`src/rtl/iob_pwbuf_if.sv`:
```
// Signal bundle between CPU bus-cycle decode, the posted-write buffer and the IOB master.
// The slave modport is the buffer's view; the master modport drives it.
interface iob_pwbuf_if;
  logic        BACT;
  logic        IOCS;
  logic        IOPWCS;
  logic        nWE;
  logic [23:1] A;
  logic [15:0] D;
  logic        nUDS;
  logic        nLDS;
  logic        CPUAck;
  logic        IOStall;
  logic        IOReq;
  logic [23:1] IOAddr;
  logic [15:0] IOData;
  logic        IOnUDS;
  logic        IOnLDS;
  logic        IOnWE;
  logic        IOAck;
  logic        Full;
  logic        Empty;

  modport slave (
    input  BACT, IOCS, IOPWCS, nWE, A, D, nUDS, nLDS, IOAck,
    output CPUAck, IOStall, IOReq, IOAddr, IOData, IOnUDS, IOnLDS, IOnWE, Full, Empty
  );

  modport master (
    output BACT, IOCS, IOPWCS, nWE, A, D, nUDS, nLDS, IOAck,
    input  CPUAck, IOStall, IOReq, IOAddr, IOData, IOnUDS, IOnLDS, IOnWE, Full, Empty
  );
endinterface

```
`src/rtl/iob_pwbuf.sv`:
```
// Posted-write buffer: captures eligible CPU writes, acks them at once, drains them in order to the IOB.
// Optional IOPW_COALESCE_EN merges a write to the tail entry's address instead of enqueuing it.
module iob_pwbuf #(
  parameter int DEPTH = 2
) (
  input logic       CLK,
  input logic       RES,
  iob_pwbuf_if.slave bus
);

  localparam int PW = (DEPTH > 2) ? 2 : 1;
  localparam int CW = PW + 1;

  typedef enum logic [1:0] {
    IDLE,
    ISSUE,
    DONE
  } state_t;

  state_t state;
  state_t state_next;

  logic [23:1] addr_mem [DEPTH];
  logic [15:0] data_mem [DEPTH];
  logic        uds_mem  [DEPTH];
  logic        lds_mem  [DEPTH];

  logic [PW-1:0] head;
  logic [PW-1:0] tail;
  logic [CW-1:0] count;
  logic [CW-1:0] count_next;
  logic          full;
  logic          empty;
  logic          taken;
  logic          cpu_ack;
  logic          write_ok;
  logic          accept;
  logic          push;
  logic          pop;
  logic          issue;

  // Taken blocks a second accept while the same CPU bus cycle is still active.
  assign write_ok = bus.BACT && bus.IOPWCS && !bus.nWE && (!bus.nUDS || !bus.nLDS) && !taken;

`ifdef IOPW_COALESCE_EN
  logic [PW-1:0] tail_last;
  logic          merge;

  // count>=2 keeps the merge target away from the head that may be on the bus.
  assign tail_last = tail - PW'(1);
  assign merge     = write_ok && (count >= CW'(2)) && (addr_mem[tail_last] == bus.A);
  assign accept    = write_ok && (!full || merge);
  assign push      = accept && !merge;
`else
  assign accept    = write_ok && !full;
  assign push      = accept;
`endif

  assign pop        = issue && bus.IOAck;
  assign count_next = count + CW'(push) - CW'(pop);

  always_ff @(posedge CLK) begin
    if (push) begin
      addr_mem[tail] <= bus.A;
      data_mem[tail] <= bus.D;
      uds_mem[tail]  <= bus.nUDS;
      lds_mem[tail]  <= bus.nLDS;
    end
`ifdef IOPW_COALESCE_EN
    else if (merge) begin
      if (!bus.nUDS) data_mem[tail_last][15:8] <= bus.D[15:8];
      if (!bus.nLDS) data_mem[tail_last][7:0]  <= bus.D[7:0];
      uds_mem[tail_last] <= uds_mem[tail_last] & bus.nUDS;
      lds_mem[tail_last] <= lds_mem[tail_last] & bus.nLDS;
    end
`endif
  end

  always_ff @(posedge CLK or posedge RES) begin
    if (RES) begin
      head    <= '0;
      tail    <= '0;
      count   <= '0;
      full    <= 1'b0;
      empty   <= 1'b1;
      taken   <= 1'b0;
      cpu_ack <= 1'b0;
    end else begin
      if (push) tail <= tail + PW'(1);
      if (pop)  head <= head + PW'(1);
      count   <= count_next;
      full    <= (count_next == CW'(DEPTH));
      empty   <= (count_next == '0);
      taken   <= bus.BACT && (taken || accept);
      cpu_ack <= accept;
    end
  end

  always_ff @(posedge CLK or posedge RES) begin
    if (RES) state <= IDLE;
    else     state <= state_next;
  end

  // DONE inserts one idle bus cycle between consecutive drain requests.
  always_comb begin
    state_next = state;
    issue      = 1'b0;
    case (state)
      IDLE:    if (!empty) state_next = ISSUE;
      ISSUE: begin
        issue = 1'b1;
        if (bus.IOAck) state_next = DONE;
      end
      DONE:    state_next = IDLE;
      default: state_next = IDLE;
    endcase
  end

  assign bus.CPUAck  = cpu_ack;
  assign bus.IOStall = bus.BACT && bus.IOCS && !bus.IOPWCS && !empty;
  assign bus.IOReq   = issue;
  assign bus.IOnWE   = !issue;
  assign bus.IOAddr  = issue ? addr_mem[head] : '0;
  assign bus.IOData  = issue ? data_mem[head] : '0;
  assign bus.IOnUDS  = issue ? uds_mem[head] : 1'b1;
  assign bus.IOnLDS  = issue ? lds_mem[head] : 1'b1;
  assign bus.Full    = full;
  assign bus.Empty   = empty;

endmodule

```
`src/flat_wrapper.sv`:
```
// flat-port wrapper written by rule: the top's interface ports become plain ports
module iob_pwbuf_flat 
#(
  parameter int DEPTH = 2
)
  (CLK, RES, bus_BACT, bus_IOCS, bus_IOPWCS, bus_nWE, bus_A, bus_D, bus_nUDS, bus_nLDS, bus_IOAck, bus_CPUAck, bus_IOStall, bus_IOReq, bus_IOAddr, bus_IOData, bus_IOnUDS, bus_IOnLDS, bus_IOnWE, bus_Full, bus_Empty);
  iob_pwbuf_if bus_i ();
  input logic CLK;
  input logic RES;
  input wire logic [$bits(bus_i.BACT)-1:0] bus_BACT;
  input wire logic [$bits(bus_i.IOCS)-1:0] bus_IOCS;
  input wire logic [$bits(bus_i.IOPWCS)-1:0] bus_IOPWCS;
  input wire logic [$bits(bus_i.nWE)-1:0] bus_nWE;
  input wire logic [$bits(bus_i.A)-1:0] bus_A;
  input wire logic [$bits(bus_i.D)-1:0] bus_D;
  input wire logic [$bits(bus_i.nUDS)-1:0] bus_nUDS;
  input wire logic [$bits(bus_i.nLDS)-1:0] bus_nLDS;
  input wire logic [$bits(bus_i.IOAck)-1:0] bus_IOAck;
  output wire logic [$bits(bus_i.CPUAck)-1:0] bus_CPUAck;
  output wire logic [$bits(bus_i.IOStall)-1:0] bus_IOStall;
  output wire logic [$bits(bus_i.IOReq)-1:0] bus_IOReq;
  output wire logic [$bits(bus_i.IOAddr)-1:0] bus_IOAddr;
  output wire logic [$bits(bus_i.IOData)-1:0] bus_IOData;
  output wire logic [$bits(bus_i.IOnUDS)-1:0] bus_IOnUDS;
  output wire logic [$bits(bus_i.IOnLDS)-1:0] bus_IOnLDS;
  output wire logic [$bits(bus_i.IOnWE)-1:0] bus_IOnWE;
  output wire logic [$bits(bus_i.Full)-1:0] bus_Full;
  output wire logic [$bits(bus_i.Empty)-1:0] bus_Empty;
  assign bus_i.BACT = bus_BACT;
  assign bus_i.IOCS = bus_IOCS;
  assign bus_i.IOPWCS = bus_IOPWCS;
  assign bus_i.nWE = bus_nWE;
  assign bus_i.A = bus_A;
  assign bus_i.D = bus_D;
  assign bus_i.nUDS = bus_nUDS;
  assign bus_i.nLDS = bus_nLDS;
  assign bus_i.IOAck = bus_IOAck;
  assign bus_CPUAck = bus_i.CPUAck;
  assign bus_IOStall = bus_i.IOStall;
  assign bus_IOReq = bus_i.IOReq;
  assign bus_IOAddr = bus_i.IOAddr;
  assign bus_IOData = bus_i.IOData;
  assign bus_IOnUDS = bus_i.IOnUDS;
  assign bus_IOnLDS = bus_i.IOnLDS;
  assign bus_IOnWE = bus_i.IOnWE;
  assign bus_Full = bus_i.Full;
  assign bus_Empty = bus_i.Empty;
  iob_pwbuf #(.DEPTH(DEPTH)) u_core (.CLK(CLK), .RES(RES), .bus(bus_i));
endmodule
```
`config.mk`:
```
export PLATFORM = ihp-sg13g2
export DESIGN_NAME = iob_pwbuf_flat
export DESIGN_NICKNAME = d
export VERILOG_FILES = /design/src/rtl/iob_pwbuf_if.sv /design/src/rtl/iob_pwbuf.sv /design/src/flat_wrapper.sv
export SDC_FILE = /design/constraint.sdc
export NUM_CORES = 1
export LEC_CHECK = 0
export ABC_CLOCK_PERIOD_IN_PS = 1300
export BUFFER_PORTS_ARGS = -buffer_cell sg13g2_buf_2
export CAP_MARGIN = 20
export CORE_MARGIN = 20
export CORE_UTILIZATION = 55
export DETAILED_ROUTE_END_ITERATION = 10
export PLACE_DENSITY = 0.82
export SLEW_MARGIN = 5
export SYNTH_ARGS = -nofsm -noshare
export SYNTH_HDL_FRONTEND = slang
export SYNTH_SLANG_ARGS = --single-unit
```
`constraint.sdc`:
```
create_clock -name CLK -period 1.3 [get_ports CLK]
set_input_delay 0.26 -clock CLK [delete_from_list [all_inputs] [get_ports CLK]]
set_output_delay 0.26 -clock CLK [all_outputs]
set_load 0.01 [all_outputs]
```
=== Word-level counts from Yosys, hierarchy flattened ===
Memories as Yosys holds them, arrays and structs flattened.
Index checks and enable logic that the tools add are counted.

* Add/subtract/negate cells: 4
* Eq/ne operators: 4
* Mux-type cells: 10
* Reduce and logical (&&, ||, !) cells: 23

{| class="wikitable"
|+ Operator list
! operator !! count
|-
| $mux W23 || 1
|-
| $mux W16 || 1
|-
| $logic_and A1 B1 Y1 || 10
|-
| $logic_not A1 Y1 || 8
|-
| $mux W1 || 5
|-
| $logic_not A2 Y1 || 2
|-
| $mux W2 || 2
|-
| $ne A2 B2 Y1 const B || 2
|-
| $pmux W2 S2 || 1
|-
| $add A1 B1 Y1 const B || 2
|-
| $add A2 B1 Y2 || 1
|-
| $eq A2 B1 Y1 const B || 1
|-
| $eq A2 B2 Y1 const B || 1
|-
| $logic_or A1 B1 Y1 || 2
|-
| $reduce_and A2 Y1 || 1
|-
| $sub A2 B1 Y2 || 1
|}

* Flip-flop bits (word level): 10
* RAM bits: 82
* Bits of input ports: 48
* Output and inout bits: 47
* Memories kept: 4

{| class="wikitable"
|+ Memories
! memory !! depth !! width !! read ports !! clocked after Yosys merged registers in !! write ports !! line !! text
|-
| u_core.addr_mem || 2 || 23 || 1 || 0 || 1 || iob_pwbuf.sv:23 || <nowiki>logic [23:1] addr_mem [DEPTH];</nowiki>
|-
| u_core.data_mem || 2 || 16 || 1 || 0 || 1 || iob_pwbuf.sv:24 || <nowiki>logic [15:0] data_mem [DEPTH];</nowiki>
|-
| u_core.lds_mem || 2 || 1 || 1 || 0 || 1 || iob_pwbuf.sv:26 || <nowiki>logic lds_mem [DEPTH];</nowiki>
|-
| u_core.uds_mem || 2 || 1 || 1 || 0 || 1 || iob_pwbuf.sv:25 || <nowiki>logic uds_mem [DEPTH];</nowiki>
|}

=== Depth between registers and ports, before layout ===
Gate-level depths: netlist of run 1.

* Word-level depth: 8
* Depth in mapped cells: 7
* Depth with buffers taken out: 5

=== Least setup slack after synthesis of run 1 ===
Ideal clock, no wire load.

* Path type: in2reg
* From: in bus_BACT
* To: mem u_core.addr_mem[0][0] (netlist bit)
* Setup time: 0.122 ns
* Arrival: 1.018 ns
* Required time: 1.178 ns
* Path slack: 0.160 ns
* Stages: 6
* Buffers on the path: 2
* Cells stage by stage: nor2b_1 nand4_1 buf_4 nor2_2 buf_8 mux2_1

* Word-level cells in the longest chain between the ends: 7

{| class="wikitable"
|+ RTL lines
! element !! line !! text
|-
| from (decl) || flat_wrapper.sv:10 || <nowiki>input wire logic [$bits(bus_i.BACT)-1:0] bus_BACT;</nowiki>
|-
| $logic_and A1 B1 Y1 (4 in a row) || iob_pwbuf.sv:43 || <nowiki>assign write_ok = bus.BACT && bus.IOPWCS && !bus.nWE && (!bus.nUDS || !bus.nLDS) && !taken;</nowiki>
|-
| $logic_and A1 B1 Y1 || iob_pwbuf.sv:55 || <nowiki>assign accept = write_ok && !full;</nowiki>
|-
| $mux W1 || iob_pwbuf.sv:63 || <nowiki>if (push) begin</nowiki>
|-
| $mux W1 (not written as such) || iob_pwbuf.sv:64 || <nowiki>addr_mem[tail] <= bus.A;</nowiki>
|-
| to (decl) || iob_pwbuf.sv:23 ||
|}

No other way between the ends.

=== Worst setup path in the final report of run 1 ===
* From: reg u_core.head
* To: out bus_IOData[0]

* Word-level cells in the longest chain between the ends: 2

{| class="wikitable"
|+ RTL lines
! element !! line !! text
|-
| from (decl) || iob_pwbuf.sv:28 || <nowiki>logic [PW-1:0] head;</nowiki>
|-
| from (signal assigned) || iob_pwbuf.sv:90 || <nowiki>if (pop) head <= head + PW'(1);</nowiki>
|-
| $mem_v2 Z2 W16 || - ||
|-
| $mux W16 || iob_pwbuf.sv:124 || <nowiki>assign bus.IOData = issue ? data_mem[head] : '0;</nowiki>
|-
| to (decl) || flat_wrapper.sv:23 || <nowiki>output wire logic [$bits(bus_i.IOData)-1:0] bus_IOData;</nowiki>
|}

No other way between the ends.

==> run_results.csv, run 1 <==
group,metric,value,unit
outcome,outcome,"finished, violations left",
outcome,violations,"max-fanout violations",
layout,ff_latch_area,4510,um^2
layout,finalNetCount,629,
route,wire_per_inst,24.9,um
synth,yosys-top-cells-area,"dfrbpq_1 (58%), mux2_1 (19%), nand2b_1 (4.9%), a21oi_1 (4.6%), nand2_1 (4.1%)",
global_routing,grt_max_degree,17,
floorplan,tap_cells,0,
layout,n_fill_cell,530,
layout,multiInputGateArea,3080,um^2
synth,yosysTopAreaCell,"dfrbpq_1",
timing,finalSetupViolations,0,
route,routed_via_density,5.20,
layout,post-route-util,77.5,%
route,drc,0,
placement,place_ws,-17.8,ps
worst_setup_path,r2r_cells,8,
layout,final_area,10400,um^2
clocking,cts_hold_buf,0,
timing,whs,128,ps
synth,yosys_most_used_dff,"dfrbpq_1",
timing,worstMarginPinSlew,238,ps
placement,hpwl,11200,um
pwr,leakage,278,nW
timing,hold_viol_final,0,
clocking,cts_max_level,4,
clocking,root_buffer,"buf_4",
floorplan,fp-row-count,30,
synth,synth_compound_gate_area_share,5.19,%
clocking,tritoncts,"built",
floorplan,die-height,159,um
clocking,numCtsBuffers,17,
layout,drive_gt1_share,33.4,%
synth,netlist_area,7760,um^2
pwr,p_per_area,1130,nW/um^2
timing,drv_slew,0,
synth,yosysTopAreaCellShare,58.1,%
placement,gp_congestion,0.550,
hold_path,hp-class,"in -> reg",
floorplan,dieArea,25200,um^2
worst_setup_path,end_kind,"output pin",
worst_setup_path,crit_arrival,1030,ps
timing,fin_ws,13.7,ps
synth,yosysSeqAreaShare,58.1,%
route,dr_wl_metal3,5980,um
route,ant_nets,0,
job,maxCapViolCount,0,
layout,syn2layout_area_growth,34.3,%
timing,finClkSkew,2.75,ps
clocking,clkSinkCount,92,
worst_setup_path,critPathLaunchType,"flip-flop",
pwr,power.total,11.8,mW
synth,muxShareOfSynthArea,19.7,%
clocking,clock_path_buffers,2,
global_routing,antenna_found_initial,0,
worst_setup_path,crit_type,"reg -> out",
clocking,clock_latency,330,ps
timing,min_period,1290,ps
worst_setup_path,critical_path_required,1040,ps
route,drt-total-wl,14500,um
global_routing,grt_overflow_total,0,
hold_path,worstHoldPathCells,2,
floorplan,core_area,13400,um^2
route,dr.pass1.iters,4,
clocking,clk_pin_slew,30,ps
timing,drv_fanout,1,
synth,netlist-cell-type-count,27,
global_routing,grt_pass1_wl,22100,um
route,wl_metal4,145,um
synth,synth_xor_xnor_area_share,0.935,%
timing,slew_headroom,90.5,%
floorplan,pin_count,95,
synth,synth_comb_area_leader,"multiplexers",
synth,synthSimpleGateAreaFrac,11.4,%
worst_setup_path,cp_max_fo,5,
route,drt_iter0_drc,147,
floorplan,start_util,57.7,%
synth,yosysWarningCount,1,
placement,dpl_cell_area,9380,um^2
layout,antenna_cells,0,
floorplan,die_w,159,um
timing,rsz0062_at_grt,"true",
timing,timing.fmax,0.777,GHz
global_routing,track_usage,7.64,%
route,num_vias,3030,
timing,finalCritPeriodShare,98.9,%
global_routing,grt_pass1_vias,3283,
synth,postSynthCellCount,360,
pwr,irDropWorstVdd,10.4,mV
route,wl_metal2,8410,um
synth,ys_seq_elements,92,
synth,syn_area_per_cell,21.6,um^2
placement,port_buffers,94,
critical path, stage by stage, from the launching register on:
cell,delay [ps]
dfrbpq_2,220
buf_1,90
buf_1,90
nand2b_1,120
a21oi_2,80
buf_2,100
sequential cells by signal, summed over array words and instances (netlist names):
register           flops
u_core.addr_mem       46
u_core.data_mem       32
u_core.count           2
u_core.lds_mem         2
u_core.state           2
u_core.uds_mem         2
u_core.bus.CPUAck      1
u_core.bus.Empty       1
u_core.bus.Full        1
u_core.head            1
u_core.tail            1
u_core.taken           1
stage by stage:
step | cells | TNS [ps]
after global placement | 555 | 0
final | 583 | 0
after CTS | 577 | -13.0
after global routing | 583 | -1240
after detailed placement | 555 | -147
after floorplan | 441 | 0
where the power goes:
part / internal, mW / switching (mW) / total (mW)
clock: 0.936 / 0.681 / 1.62
sequential: 5.71 / 0.544 / 6.25
combinational: 2.33 / 1.57 / 3.90
synthesized netlist by cell type, types with 2 or more instances:
cell and n:
a21o_1 2, a21oi_1 39, and2_1 2, buf_1 15, buf_8 8, dfrbpq_1 92, inv_1 5, mux2_1 81
mux2_2 3, nand2_1 44, nand2b_1 42, nand3_1 2, nor2_1 4, nor2b_1 4, xnor2_1 5
logic make-up after synthesis:
kind of cell / Yosys count
AO/OA/AOI/OAI: 43
XOR/XNOR: 5
buffers and inverters: 30
flip-flops: 92
multiplexers: 84
other: 1
AND/OR/NAND/NOR: 105
layer usage:
| layer | up-vias | GRT usage (%) | share of wire, % |
|---|---|---|---|
| Metal1 | 1653 | - | - |
| Metal2 | 1340 | 19.5 | 58 |
| Metal3 | 37 | 11.9 | 41 |
| Metal4 | 0 | 0 | 1.0 |
| Metal5 | - | 0 | 0 |
what timing repair did:
item                                    4_1_cts  5_1_grt
endpoints found under the setup margin       41       42
pin swaps                                     0       25
setup buffers                                 2        6
gates resized for setup                      20       69
gates cloned                                  0        0
worst paths after layout:
kind / startpoint / slack (ps) / end
setup / recovery: u_core.head / 10 / bus_IOData[0]
hold / removal: bus_A[6] / 130 / u_core.addr_mem[1][6]
setup reg to reg: u_core.bus.Full / 140 / u_core.data_mem[1][12]
hold reg to reg: u_core.addr_mem[1][2] / 320 / u_core.addr_mem[1][2]
max in group asynchronous: RES / 830 / u_core.state[1]
min in group asynchronous: RES / 240 / u_core.count[0]
placed cells by master, fill, tap and decap left out, types with 2 or more instances in the layout:
cell type	instances
mux2_2	3
xnor2_1	5
dfrbpq_1	89
nor2b_1	4
buf_2	104
nand2b_1	41
mux2_1	81
a21oi_2	30
a21oi_1	9
buf_4	6
inv_1	9
buf_16	5
and2_1	2
tiehi	82
buf_8	35
nand3_1	2
nand2_1	39
dfrbpq_2	3
nand2_2	6
buf_1	12
nor2_1	4
a21o_1	2
final cells by class:
class | count | share of cell area [%]
Clock buffer | 17 | 3.76
Tie cell | 82 | 5.71
Timing Repair Buffer | 145 | 17.1
Inverter | 6 | 0.435
Multi-Input combinational cell | 237 | 29.5
Clock inverter | 4 | 0.209
Sequential cell | 92 | 43.3
Power figures use the tool's default switching activity.
==> run 2: changes to the inputs <==
--- a/config.mk
+++ b/config.mk
@@ -11,6 +11,7 @@
 export CORE_MARGIN = 20
 export CORE_UTILIZATION = 55
 export DETAILED_ROUTE_END_ITERATION = 10
+export MAX_ROUTING_LAYER = Metal4
 export PLACE_DENSITY = 0.82
 export SLEW_MARGIN = 5
 export SYNTH_ARGS = -nofsm -noshare
==> run 2 against run 1 <==
Effect of this change: the flow still finishes with violations (max-fanout violations); via count fell by 0.13%; critical path depth did not move; final cell count unchanged; clock power barely moved; register-to-register slack about the same; routed wire length about the same; largest power group unchanged.
==> run_results.csv, run 2 (synthesized netlist as in run 1, its figures left out) <==
group,metric,value,unit
outcome,outcome,"finished, violations left",
outcome,violations,"max-fanout violations",
pwr,leakage,278,nW
worst_setup_path,cp_max_fo,5,
floorplan,tap_cells,0,
layout,syn2layout_area_growth,34.3,%
floorplan,die_w,159,um
worst_setup_path,critical-path-top-delay-family,"buffers and inverters",
timing,min_period,1290,ps
layout,largest_reg_flops,46,
worst_setup_path,cpPeakStageDelay,220,ps
floorplan,core_area,13400,um^2
worst_setup_path,critical_path_required,1040,ps
hold_path,hp-class,"in -> reg",
layout,antenna_cells,0,
route,dr.pass1.iters,5,
job,maxCapViolCount,0,
floorplan,start_util,57.7,%
pwr,p_per_area,1130,nW/um^2
worst_setup_path,crit_slowest_cell,"dfrbpq_2",
clocking,tritoncts,"built",
route,drc,0,
worst_setup_path,crit_arrival,1030,ps
clocking,clkSinkCount,92,
layout,reg_top3,"u_core.addr_mem (46), u_core.data_mem (32)",
pwr,irDropWorstVdd,10.4,mV
pwr,p_int,8.97,mW
worst_setup_path,path_common_cell,"buf_1",
route,num_vias,3026,
timing,finalSetupViolations,0,
route,maxUsedRoutingLayer,"Metal4",
floorplan,pin_count,95,
pwr,switchingPower,2.80,mW
clocking,root_buffer,"buf_4",
global_routing,grt_overflow_total,0,
global_routing,grt_max_degree,17,
clocking,cts_hold_buf,0,
global_routing,grt_pass1_vias,3294,
clocking,clock_latency,330,ps
pwr,power_frac_clock,13.8,%
placement,gp_congestion,0.685,
timing,drv_slew,0,
placement,dp_cells,555,
clocking,clk_pin_slew,30,ps
floorplan,fp-row-count,30,
timing,worstMarginPinSlew,235,ps
worst_setup_path,critPathLaunchType,"flip-flop",
worst_setup_path,end_kind,"output pin",
route,wire_per_inst,24.9,um
timing,drv_fanout,1,
timing,whs,127,ps
route,drt-total-wl,14500,um
timing,finalCritPeriodShare,99.1,%
pwr,p_seq_share,53.1,%
placement,port_buffers,94,
worst_setup_path,cp_num_buf_inv,3,
route,wl_metal4,131,um
layout,drive_gt1_share,33.4,%
worst_setup_path,crit_chain,"buf_1, buf_1, nand2b_1, a21oi_2, buf_2",
layout,n_fill_cell,530,
timing,rsz0062_at_grt,"true",
layout,layout_common_cells,"buf_2 (104), dfrbpq_1 (89), tiehi (82)",
placement,place_ws,-17.8,ps
global_routing,grt_pass1_wl,22100,um
timing,hold_viol_final,0,
global_routing,antenna_found_initial,0,
layout,multiInputGateArea,3080,um^2
global_routing,track_usage,10.6,%
layout,finalNetCount,629,
pwr,power_switching_share,23.7,%
placement,hpwl,11200,um
route,dr_wl_metal3,5960,um
clocking,numCtsBuffers,17,
route,routed_via_density,5.19,
timing,fin_ws,11.3,ps
layout,top_register,"u_core.addr_mem",
timing,slew_headroom,90.6,%
layout,ff_latch_area,4510,um^2
layout,final_common_cell,"buf_2",
timing,finClkSkew,2.81,ps
floorplan,dieArea,25200,um^2
layout,post-route-util,77.5,%
route,drt_iter0_drc,201,
timing,timing.fmax,0.776,GHz
clocking,clock_path_buffers,2,
floorplan,die-height,159,um
route,ant_nets,0,
pwr,p_comb_share,33.1,%
clocking,cts_max_level,4,
route,wl_metal2,8460,um
worst_setup_path,crit_type,"reg -> out",
layout,stdcell_count,583,
## run 2: path summary, 6_finish.rpt
kind                                             from                     end  slack (ps)  depth (start not counted)
worst max-delay path                      u_core.head           bus_IOData[0]          10                          5
worst min-delay path                         bus_A[6]   u_core.addr_mem[1][6]         130                          2
worst max register to register        u_core.bus.Full  u_core.data_mem[1][12]         150                          8
worst min register to register  u_core.addr_mem[1][2]   u_core.addr_mem[1][2]         320                          1
max in group asynchronous                         RES        u_core.bus.Empty         820                          3
min in group asynchronous                         RES         u_core.count[0]         240                          2
## run 2: cell type report
type,instances,share of cell area (%)
Sequential cell,92,43.3
Inverter,6,0.435
Clock buffer,17,3.76
Multi-Input combinational cell,237,29.5
Timing Repair Buffer,145,17.1
Tie cell,82,5.71
Clock inverter,4,0.209
## run 2: timing repair
action                     4_1_cts  5_1_grt
gates resized for setup         20       69
setup buffers                    2        6
setup endpoints to repair       41       42
cloned                           0        0
pin swaps                        0       25
## run 2: metrics by stage
stage          area [um^2]  setup TNS [ps]  power, mW
6_report             10400               0       11.8
5_1_grt              10400           -1030       12.3
4_1_cts               9890           -13.0       11.0
3_5_place_dp          9380            -147       9.24
3_3_place_gp          9380               0       9.10
2_1_floorplan         8350               0       8.02
## run 2: per-layer routing
layer   track usage [%]  up-vias
Metal2             19.8     1339
Metal5                -        -
Metal4                0        0
Metal1                -     1654
Metal3             11.6       33
## run 2: power groups by stage
stage          Sequential (mW)  Combinational, mW  Clock (mW)
6_report                  6.25               3.90        1.62
2_1_floorplan             6.06               1.96           0
3_3_place_gp              6.22               2.87           0
5_1_grt                   6.35               4.22        1.74
3_5_place_dp              6.28               2.96           0
4_1_cts                   6.24               3.14        1.64
==> run 3: changes to the inputs <==
--- a/config.mk
+++ b/config.mk
@@ -5,14 +5,15 @@
 export SDC_FILE = /design/constraint.sdc
 export NUM_CORES = 1
 export LEC_CHECK = 0
-export ABC_CLOCK_PERIOD_IN_PS = 1300
-export BUFFER_PORTS_ARGS = -buffer_cell sg13g2_buf_2
+export ABC_CLOCK_PERIOD_IN_PS = 1100
 export CAP_MARGIN = 20
 export CORE_MARGIN = 20
 export CORE_UTILIZATION = 55
 export DETAILED_ROUTE_END_ITERATION = 10
+export DONT_BUFFER_PORTS = 1
 export MAX_ROUTING_LAYER = Metal4
-export PLACE_DENSITY = 0.82
+export PLACE_DENSITY = 0.77
+export RECOVER_POWER = 50
 export SLEW_MARGIN = 5
 export SYNTH_ARGS = -nofsm -noshare
 export SYNTH_HDL_FRONTEND = slang
==> constraint.sdc (replaced) <==
create_clock -name CLK -period 1.1 [get_ports CLK]
set_input_delay 0.22 -clock CLK [delete_from_list [all_inputs] [get_ports CLK]]
set_output_delay 0.22 -clock CLK [all_outputs]
set_load 0.01 [all_outputs]
==> run 3 against run 2 <==
Effect of this change: the flow finishes with violations (max-fanout violations, negative setup slack); register-to-register slack got worse by 240 ps; via count increased by 2.7%; worst hold slack got worse by 75 ps; routed wire length increased by 9.3%; count of clock-buffer cells in the layout unchanged; sequential share of layout area decreased by 1.5 points; sequential cell count unchanged; final cell count decreased by 4.1%; critical endpoint is now bus_IOAddr[22]; highest routed layer unchanged.
==> run_results.csv, run 3 (synthesized netlist as in run 1, its figures left out) <==
group,metric,value,unit
layout,top_register,"u_core.addr_mem",
route,routed_via_density,5.56,
global_routing,top_usage_layer,"Metal2",
timing,finalSetupViolations,117,
timing,drv_fanout,1,
worst_setup_path,cp_num_buf_inv,2,
global_routing,track_usage,10.7,%
clocking,root_buffer,"buf_4",
worst_setup_path,cp_max_fo,8,
pwr,p_int,10.4,mW
timing,timing.fmax,0.818,GHz
layout,finalNetCount,605,
floorplan,fp-row-count,30,
global_routing,metal2_usage,20.2,%
timing,hold_viol_final,0,
pwr,irDropWorstVdd,18.6,mV
floorplan,tap_cells,0,
worst_setup_path,r2r_slack,-90,ps
layout,layout_common_cells,"dfrbpq_1 (90), tiehi (82), mux2_1 (81)",
worst_setup_path,crit_chain,"buf_4, buf_8, nand2b_1, a21oi_2",
floorplan,start_util,57.7,%
floorplan,die_w,159,um
clocking,clock_latency,340,ps
outcome,outcome,"finished, violations left",
worst_setup_path,end_kind,"output pin",
pwr,switchingPower,3.38,mW
layout,final_common_cell,"dfrbpq_1",
layout,syn2layout_area_growth,39.1,%
timing,finClkSkew,4.34,ps
route,num_vias,3108,
clocking,clk_pin_slew,40,ps
worst_setup_path,r2r-end,"u_core.addr_mem[0][12]",
route,drt-total-wl,15900,um
layout,largest_reg_flops,46,
clocking,clkSinkCount,92,
worst_setup_path,r2r_cells,6,
job,maxCapViolCount,0,
clocking,clock_path_buffers,2,
floorplan,core_area,13400,um^2
placement,gp_congestion,0.661,
layout,antenna_cells,0,
hold_path,hp-class,"in -> async",
timing,fin_ws,-123,ps
timing,worstMarginPinSlew,219,ps
route,drc,0,
timing,finalSetupTns,-5130,ps
worst_setup_path,crit_type,"reg -> out",
timing,rsz0062_at_grt,"true",
worst_setup_path,critPathLaunchType,"flip-flop",
global_routing,grt_max_degree,17,
worst_setup_path,cpPeakStageDelay,220,ps
timing,drv_slew,0,
pwr,p_seq_share,53.6,%
outcome,violations,"max-fanout violations, negative setup slack",
floorplan,dieArea,25200,um^2
worst_setup_path,crit_slowest_cell,"dfrbpq_2",
route,dr.pass1.iters,5,
pwr,p_comb_share,32.5,%
route,drt_iter0_drc,103,
floorplan,die-height,159,um
global_routing,grt_pass1_wl,21700,um
clocking,numCtsBuffers,17,
layout,reg_top3,"u_core.addr_mem (46), u_core.data_mem (32)",
worst_setup_path,regToRegStartpoint,"u_core.bus.Full",
pwr,power_switching_share,24.5,%
global_routing,grt_overflow_total,0,
route,ant_nets,0,
worst_setup_path,crit_arrival,1000,ps
placement,port_buffers,0,
global_routing,metal3_usage,11.7,%
worst_setup_path,critical_path_required,880,ps
global_routing,grt_pass1_vias,3052,
timing,min_period,1220,ps
global_routing,gr-usage-metal4,0.0893,%
placement,place_ws,-60.7,ps
worst_setup_path,critical-path-top-delay-family,"flip-flops",
placement,hpwl,10500,um
clocking,cts_max_level,4,
pwr,power_frac_clock,13.9,%
floorplan,pin_count,95,
layout,drive_gt1_share,20.0,%
timing,finalCritPeriodShare,111,%
clocking,tritoncts,"built",
global_routing,antenna_found_initial,0,
route,wire_per_inst,28.4,um
layout,n_fill_cell,432,
timing,slew_headroom,91.3,%
pwr,p_per_area,1280,nW/um^2
pwr,leakage,282,nW
## run 3: changes by cell type in the layout (fill, tap and decap cells not counted), moves of 2 or more
cell           change
buf_8              +3
nand2_1            +2
buf_1             +13
nand2_2            -2
a21oi_1            -9
buf_16             +4
buf_2             -95
dlygate4sd3_1     +53
buf_4              -2
a21oi_2            +9
## run 3: cell type report
class | instances | area (um^2) | area share (%)
clock inverter | 4 | 21.8 | 0.202
inverter | 6 | 58.1 | 0.538
tie | 82 | 595 | 5.51
clock buffer | 17 | 392 | 3.63
timing repair buffer | 121 | 2100 | 19.4
multi-input combinational | 237 | 3120 | 28.9
sequential | 92 | 4510 | 41.8
## run 3: worst max-delay path by stage
stage	cells past startpoint	end	from	slack (ps)
2_1_floorplan	6	u_core.addr_mem[0][0]	bus_BACT	0.09
3_5_place_dp	8	u_core.addr_mem[1][10]	bus_BACT	-60
3_3_place_gp	8	u_core.addr_mem[1][0]	bus_BACT	-30
6_report	4	bus_IOAddr[22]	u_core.head	-120
4_1_cts	4	bus_IOData[1]	u_core.head	-120
5_1_grt	4	bus_IOnUDS	u_core.head	-230
## run 3: metrics by stage
step,utilization (%),area (um^2),total power [mW],std cells,hold WS (ps)
3_5_place_dp,64.7,8700,10.6,464,265
5_1_grt,80.3,10800,14.5,559,20.3
3_3_place_gp,64.7,8700,10.4,464,248
4_1_cts,73.5,9880,13.1,508,0.326
2_1_floorplan,-,8350,9.48,441,237
6_report,80.3,10800,13.8,559,51.9
## run 3: per-layer routing
| layer | wire length, um | vias to the layer above | part of all wire, % |
|---|---|---|---|
| Metal3 | 6390 | 87 | 40 |
| Metal2 | 8960 | 1415 | 56 |
| Metal1 | - | 1606 | - |
| Metal5 | 0 | - | 0 |
| Metal4 | 546 | 0 | 3.4 |
## run 3: timing repair
action                                 in CTS  in global routing
hold buffers                               17                 36
endpoints found under the hold margin      22                 61
setup endpoints to repair                  51                110
gates resized for setup                    73                 28
pin swaps                                  29                 13
setup buffers                               6                 15
## run 3: power by group through the flow
stage                     Sequential [mW]  Clock [mW]  Combinational (mW)
final                                7.39        1.92                4.49
after CTS                            7.36        1.95                3.84
after global placement               7.34           0                3.11
after global routing                 7.53        2.08                4.85
after floorplan                      7.16           0                2.32
after detailed placement             7.41           0                3.19
